## src/rtl/wt_fir_ctrl_pkg.sv

```systemverilog
// Shared types and width helpers for the wavelet-core FIR sequencer.
package wt_fir_ctrl_pkg;

  typedef enum logic [1:0] {
    IDLE = 2'd0,
    LOAD = 2'd1,
    CALC = 2'd2,
    CAPT = 2'd3
  } state_t;

  function automatic int unsigned f_clog2(input int unsigned v);
    int unsigned r;
    r = 0;
    for (int unsigned x = 1; x < v; x = x << 1) r++;
    return r;
  endfunction

  // Compute-window counter width; never narrower than one bit.
  function automatic int unsigned f_cnt_w(input int unsigned calc);
    return (f_clog2(calc) < 1) ? 1 : f_clog2(calc);
  endfunction

  // FIFO pointer width; never narrower than one bit.
  function automatic int unsigned f_ptr_w(input int unsigned depth);
    return (f_clog2(depth) < 1) ? 1 : f_clog2(depth);
  endfunction

endpackage

```

## src/rtl/wt_fir_ctrl_fifo.sv

```systemverilog
// Small synchronous result FIFO with registered count and no write-to-read bypass.
module wt_fir_ctrl_fifo
  import wt_fir_ctrl_pkg::*;
#(
  parameter int pDATA_W = 24,
  parameter int pDEPTH  = 2,
  localparam int CNT_W  = f_clog2(pDEPTH + 1)
) (
  input  logic               iclk,
  input  logic               irst,
  input  logic               isclr,
  input  logic               ipush,
  input  logic [pDATA_W-1:0] idat,
  input  logic               ipop,
  output logic [pDATA_W-1:0] odat,
  output logic               oempty,
  output logic [CNT_W-1:0]   ocount
);

  localparam int PTR_W = f_ptr_w(pDEPTH);

  logic [pDATA_W-1:0] r_mem [pDEPTH];
  logic [PTR_W-1:0]   r_wr;
  logic [PTR_W-1:0]   r_rd;
  logic [CNT_W-1:0]   r_count;
  logic               w_full;
  logic               w_push_ok;
  logic               w_pop_ok;

  assign w_full    = (r_count == CNT_W'(pDEPTH));
  assign oempty    = (r_count == '0);
  assign w_pop_ok  = ipop && !oempty;
  // A push into a full FIFO is only legal when the head leaves in the same cycle.
  assign w_push_ok = ipush && (!w_full || w_pop_ok);
  assign ocount    = r_count;
  // Hold the output at zero while empty so stale entries never leak out.
  assign odat      = oempty ? '0 : r_mem[r_rd];

  // Storage, pointers and occupancy.
  always_ff @(posedge iclk or posedge irst) begin
    if (irst) begin
      r_wr    <= '0;
      r_rd    <= '0;
      r_count <= '0;
      for (int i = 0; i < pDEPTH; i++) r_mem[i] <= '0;
    end else if (isclr) begin
      r_wr    <= '0;
      r_rd    <= '0;
      r_count <= '0;
    end else begin
      if (w_push_ok) begin
        r_mem[r_wr] <= idat;
        r_wr        <= (r_wr == PTR_W'(pDEPTH - 1)) ? '0 : r_wr + 1'b1;
      end
      if (w_pop_ok) begin
        r_rd <= (r_rd == PTR_W'(pDEPTH - 1)) ? '0 : r_rd + 1'b1;
      end
      unique case ({w_push_ok, w_pop_ok})
        2'b10:   r_count <= r_count + 1'b1;
        2'b01:   r_count <= r_count - 1'b1;
        default: r_count <= r_count;
      endcase
    end
  end

endmodule

```

## src/rtl/wt_fir_ctrl.sv

```systemverilog
// Sequencer for one FIR stage: load strobe, compute window, capture, decimate, buffer.
module wt_fir_ctrl
  import wt_fir_ctrl_pkg::*;
#(
  parameter int pWIDTH = 12,
  parameter int pORDER = 12,
  parameter int pCALC  = pORDER + 2,
  parameter int pDECIM = 2,
  parameter int pDEPTH = 2
) (
  input  logic                iclk,
  input  logic                irst,
  input  logic                isclr,
  input  logic                ival,
  input  logic [pWIDTH-1:0]   idat,
  output logic                ordy,
  output logic                ofir_clk_ena,
  output logic                ofir_ena,
  output logic [pWIDTH-1:0]   ofir_dat,
  input  logic [2*pWIDTH-1:0] ifir_dat,
  output logic                oval,
  output logic [2*pWIDTH-1:0] odat,
  input  logic                irdy,
  output logic                obusy
);

  localparam int RES_W = 2 * pWIDTH;
  localparam int CNT_W = f_cnt_w(pCALC);
  localparam int FCNT_W = f_clog2(pDEPTH + 1);
  localparam logic [CNT_W-1:0] CALC_LAST = CNT_W'(pCALC - 1);

  state_t            r_state;
  state_t            w_state_nxt;
  logic [CNT_W-1:0]  r_cnt;
  logic [CNT_W-1:0]  w_cnt_nxt;
  logic              r_phase;
  logic              w_phase_nxt;
  logic [pWIDTH-1:0] r_fir_dat;
  logic [pWIDTH-1:0] w_fir_dat_nxt;
  logic              w_load;
  logic              w_push;
  logic              w_pop;
  logic              w_space;
  logic              w_empty;
  logic [FCNT_W-1:0] w_count;

  // Acceptance needs a free slot so the later capture can never overflow.
  assign w_space = (w_count < FCNT_W'(pDEPTH));

  // State, counter, decimation phase and presented sample.
  always_ff @(posedge iclk or posedge irst) begin
    if (irst) begin
      r_state   <= IDLE;
      r_cnt     <= '0;
      r_phase   <= 1'b0;
      r_fir_dat <= '0;
    end else begin
      r_state   <= w_state_nxt;
      r_cnt     <= w_cnt_nxt;
      r_phase   <= w_phase_nxt;
      r_fir_dat <= w_fir_dat_nxt;
    end
  end

  // Next-state and strobe decode; a synchronous clear overrides every state.
  always_comb begin
    w_state_nxt   = r_state;
    w_cnt_nxt     = r_cnt;
    w_phase_nxt   = r_phase;
    w_fir_dat_nxt = r_fir_dat;
    w_load        = 1'b0;
    w_push        = 1'b0;
    if (isclr) begin
      w_state_nxt = IDLE;
      w_cnt_nxt   = '0;
      w_phase_nxt = 1'b0;
    end else begin
      unique case (r_state)
        IDLE: begin
          if (ival && w_space) begin
            w_fir_dat_nxt = idat;
            w_state_nxt   = LOAD;
          end
        end
        LOAD: begin
          w_load      = 1'b1;
          w_cnt_nxt   = '0;
          w_state_nxt = CALC;
        end
        CALC: begin
          w_cnt_nxt = r_cnt + 1'b1;
          if (r_cnt == CALC_LAST) w_state_nxt = CAPT;
        end
        CAPT: begin
          w_push      = (r_phase == 1'b0);
          w_phase_nxt = (pDECIM == 2) ? ~r_phase : 1'b0;
          w_state_nxt = IDLE;
        end
        default: w_state_nxt = IDLE;
      endcase
    end
  end

  assign ordy         = !irst && (r_state == IDLE) && w_space && !isclr;
  assign ofir_clk_ena = w_load;
  assign ofir_ena     = w_load;
  assign ofir_dat     = r_fir_dat;
  assign obusy        = (r_state != IDLE);
  assign oval         = !w_empty;
  assign w_pop        = oval && irdy;

  wt_fir_ctrl_fifo #(
    .pDATA_W (RES_W),
    .pDEPTH  (pDEPTH)
  ) u_fifo (
    .iclk   (iclk),
    .irst   (irst),
    .isclr  (isclr),
    .ipush  (w_push),
    .idat   (ifir_dat),
    .ipop   (w_pop),
    .odat   (odat),
    .oempty (w_empty),
    .ocount (w_count)
  );

endmodule

```

## config.mk

```make
export PLATFORM = ihp-sg13g2
export DESIGN_NAME = wt_fir_ctrl
export DESIGN_NICKNAME = d
export VERILOG_FILES = /design/src/rtl/wt_fir_ctrl_pkg.sv /design/src/rtl/wt_fir_ctrl_fifo.sv /design/src/rtl/wt_fir_ctrl.sv
export SDC_FILE = /design/constraint.sdc
export NUM_CORES = 1
export LEC_CHECK = 0
export BUFFER_PORTS_ARGS = -buffer_cell sg13g2_buf_2
export CELL_PAD_IN_SITES_DETAIL_PLACEMENT = 1
export CELL_PAD_IN_SITES_GLOBAL_PLACEMENT = 2
export CORE_ASPECT_RATIO = 1.25
export CORE_MARGIN = 30
export CORE_UTILIZATION = 33
export DETAILED_ROUTE_END_ITERATION = 16
export GPL_TIMING_DRIVEN = 0
export PLACE_DENSITY = 0.74
export SLEW_MARGIN = 20
export SYNTH_ARGS = -nofsm -noshare
export SYNTH_HDL_FRONTEND = slang
export SYNTH_SLANG_ARGS = --single-unit
```

## constraint.sdc

```tcl
create_clock -name iclk -period 3.3 [get_ports iclk]
set_clock_uncertainty 0.15 [all_clocks]
set_input_delay 0.99 -clock iclk [delete_from_list [all_inputs] [get_ports iclk]]
set_output_delay 0.99 -clock iclk [all_outputs]
set_load 0.02 [all_outputs]
```

Word-level counts from Yosys, hierarchy flattened
Cells that the tools add are included.
- input port bits: 41
- output and inout bits: 41
- register bits after elaboration: 71
- equality and inequality tests: 9
- reductions and logical operators: 24
- bitwise operators: 4
- mux-type cells: 27
- $add $sub $neg: 5
- order comparisons: 4
- operators by type and width (cell ; number):
    $mux 24 ; 5
    $bwmux 48 ; 1
    $demux 24 s1 ; 1
    $mux 1 ; 12
    $eq 2x2->1 const B ; 4
    $logic_and 1x1->1 ; 8
    $mux 2 ; 4
    $pmux 2 s4 ; 1
    $pmux 4 s2 ; 1
    $reduce_bool 2->1 ; 4
    $ne 3x3->1 const B ; 2
    $reduce_bool 3->1 ; 2
    $add 4x1->4 const B ; 1
    $eq 2x1->1 const B ; 2
    $eq 4x4->1 const B ; 1
    $ge 2x2->1 const B ; 2
    $logic_not 1->1 ; 4
    $logic_not 2->1 ; 2
    $mux 4 ; 1
    $not 1->2 ; 2
    $pmux 2 s2 ; 1
    $reduce_and 2->1 ; 2
    $reduce_and 3->1 ; 1
    $add 1x1->1 const B ; 2
    other kinds (6) ; 7

Depth between registers and ports, before layout
- depth in word-level cells: 9
- depth in mapped cells: 7

Cells and area by module
From an unflattened synthesis, not the netlist that was laid out.
- cells, all modules: 292
- area total of the unflattened synthesis: 6129.0 µm²
- modules (own cells, without submodules) (module ; cells an instance ; seq. area each (µm²) ; area each (µm²) ; times used):
    wt_fir_ctrl_fifo ; 208 ; 2547.4 ; 4427.1 ; 1
    wt_fir_ctrl ; 84 ; 930.8 ; 1701.9 ; 1

Least setup slack after synthesis
Ideal clock, no wire load.
- path type: input to output
- start: input irst
- end: output ordy
- cell stages on the path: 2
- slack: -0.184 ns
- data arrival time: 2.344 ns
- path buffers: 0
- required time: 2.160 ns
- cells stage by stage: inv_1 -> and2_1
- longest elaborated chain between the ends: 4
- ends and longest elaborated chain (element ; RTL line ; RTL):
    from (decl) ; wt_fir_ctrl.sv:12 ; input logic irst,
    $logic_not 1->1 (no source line) ; n/a ;
    $logic_and 1x1->1 (3 in a row) ; wt_fir_ctrl.sv:104 ; assign ordy = !irst && (r_state == IDLE) && w_space && !isclr;
    to (decl) ; wt_fir_ctrl.sv:16 ; output logic ordy,
Every way passes these cells.

Worst setup path in the final report
Same ends and word-level chain as after synthesis.

==> flow_summary.toml <==
[clock_tree]
cts_tree = "done"
cts_hold_buf = 0
htreeDepth = 4
clock-sinks = 71
clkSlewWorstSetupHoldPaths_ps = 30
cts_buffers = 17
clock_latency_ps = 290
cts_buffer_depth = 2
postCtsSetupRepairBufs = 0
ctsResizeCount = 0
cts-root-buf = "buf_8"

[setup_path]
cp.arrival_ps = 1910
worstPathRequired_ps = 2160
startpoint_type = "input pin"
crit_fanout = 8
setup.worst_path.end_class = "output pin"
reg2regPathDepth = 9
critical_path_class = "in2out"

[die]
ios = 82
die_h_um = 213
die-area_um2 = 38900
fp.dieW_um = 182
floorplan.tapcells = 0
initial_core_util = 0.335
design.core.area_um2 = 18400
num_rows = 40

[power]
p_sw_uw = 467
clockPowerShare = 0.391
p_sw_frac = 0.176
p_per_area_nw_per_um2 = 334
finalPower_uw = 2660
p_int_uw = 2190
power.leakage_uw = 0.673
seqPwrFrac = 0.521
pwr-share-comb = 0.088
irDropWorstVdd_uv = 6860

[timing]
post-route-min-period_ps = 3050
final.setup.tns_ps = 0
finalCritPeriodShare = 0.925
fmax_mhz = 328
grt_setup_unrepaired = "no"
worstMarginPinSlew_ps = 371
hold_ws_ps = 149
slew_headroom = 0.852
finalHoldViolCount = 0
drv_fanout = 1
final_max_slew_viol_count = 0
setup_viol = 0

[logic_synthesis]
ys_warn_count = 1
syn-mean-instance-area_um2 = 19.1
synth_mux_area_frac = 0.129
yosysUniqueCellTypes = 29
synth_area_um2 = 6180
syn_inst = 323
synth_xor_area_frac = 0.0117
synth-compound-area-share = 0.0825
ys_seq_area_frac = 0.563
synth_fp_nets = 364
synth-seq-cells = 71
synth-simple-area-share = 0.151
synth_comb_area_leader = "simple AND/OR/NAND/NOR gates"

[placed_design]
dp_hpwl_um = 12100
gp_congestion = 0.532
io_buffers = 81

[grt]
antenna_found_initial = 0
grt_pass1_wl_um = 23000
grt_use_total = 0.0542
grt_pass1_vias = 3115
grt_max_degree = 17
grt_overflow = 0

[routing]
wl_metal3_um = 6940
viasPerCell = 5.98
num_vias = 2765
routed_wirelength_um = 15400
wl_metal2_um = 8390
ant_nets = 0
wl_metal4_um = 108
dr.pass1.iters = 6
drc = 0
wl_per_cell_um = 33.4
drt_iter0_markers = 96

[outcome]
violations = "fanout limit"
outcome = "finished, violations left"

[finish]
n_antenna_cell = 0
area_growth_pct = 28.6
final_cell_mix = "buf_2, dfrbpq_1, buf_1"
multiInputGateArea_um2 = 2310
regArea_um2 = 3480
final_common_cell = "buf_2"
fin_nets = 496
drive_gt1_frac = 0.236
fillers = 1261

[worst_hold_path]
hold_class = "reg2reg"
hold_depth = 2

[run]
cap_violations = 0
-- per-stage QoR --
step | area, um^2 | std cells | util | setup slack (ps)
2_1_floorplan | 6180 | 323 | - | 389
3_3_place_gp | 6920 | 404 | 0.375 | 32.3
3_5_place_dp | 7150 | 436 | 0.388 | 236
4_1_cts | 7950 | 462 | 0.431 | 230
5_1_grt | 7950 | 462 | 0.431 | 171
6_report | 7950 | 462 | 0.431 | 247
-- per-layer routing --
metal	up-vias	track usage	part of all wire
Metal2	1321	0.134	0.54
Metal4	0	0	0.0070
Metal1	1430	-	-
Metal3	14	0.0878	0.45
Metal5	-	0	0
-- worst max-delay path: stages --
cell    delay, ps
buf_2          60
inv_2          20
buf_1         110
buf_1         200
buf_1         280
and2_1        140
buf_2         100
-- final cells by class --
type	instances	share of cell area
buffer	21	0.0333
clock buffer	17	0.0943
inverter	23	0.0160
sequential	71	0.438
timing repair buffer	113	0.122
multi-input combinational	208	0.291
clock inverter	9	0.00616
-- Yosys cell counts --
master / count / area, um^2
dfrbpq_1: 71 / 3480
buf_1: 14 / 102
xnor2_1: 4 / 58.1
buf_2: 1 / 9.07
o21ai_1: 20 / 181
buf_4: 1 / 14.5
nand2_2: 2 / 21.8
and4_1: 3 / 43.5
nor2_1: 10 / 72.6
buf_8: 4 / 94.3
and2_1: 3 / 27.2
nor4_1: 1 / 10.9
inv_1: 23 / 125
nand3_1: 12 / 109
a21o_1: 1 / 12.7
and3_1: 1 / 12.7
xor2_1: 1 / 14.5
nand2_1: 26 / 189
nand3b_1: 1 / 12.7
a221oi_1: 1 / 14.5
nand2b_1: 28 / 254
nand4_1: 9 / 98.0
nor3_1: 3 / 27.2
buf_16: 1 / 45.4
a21oi_1: 32 / 290
mux2_1: 44 / 798
a22oi_1: 1 / 10.8
nor3_2: 1 / 16.3
or2_1: 4 / 36.3
-- kinds of logic (layout without fill, tap and decap cells) --
logic type      after synthesis  after routing
simple gates                104            104
flops                        71             71
compound gates               55             55
mux                          44             44
buf+inv                      44            183
xor+xnor                      5              5
-- registers in the layout, indices dropped and copies added (netlist names) --
register and count:
u_fifo.r_wr 1, r_cnt 4, r_state 2, u_fifo.r_mem 48, u_fifo.r_rd 1, ofir_dat 12
r_phase 1, u_fifo.ocount 2
-- power by group through the flow --
stage | logic (uW) | registers, uW | clock network [uW]
finish | 235 | 1380 | 1040
global route | 261 | 1400 | 1090
CTS | 239 | 1390 | 1060
detailed placement | 238 | 1390 | 0
global placement | 223 | 1390 | 0
floorplan | 134 | 1400 | 0
-- final timing paths --
check	slack [ps]	from	endpoint
worst max-delay path	250	irst	ordy
worst min-delay path	150	u_fifo.r_mem[33]$_DFFE_PP0P_	u_fifo.r_mem[33]$_DFFE_PP0P_
worst max register to register	1170	r_state[1]$_DFFE_PP0P_	u_fifo.r_mem[37]$_DFFE_PP0P_
worst min register to register	150	u_fifo.r_mem[33]$_DFFE_PP0P_	u_fifo.r_mem[33]$_DFFE_PP0P_
max in group asynchronous	1330	irst	u_fifo.r_mem[34]$_DFFE_PP0P_
min in group asynchronous	1040	irst	u_fifo.r_mem[45]$_DFFE_PP0P_
Power figures use the tool's default switching activity.
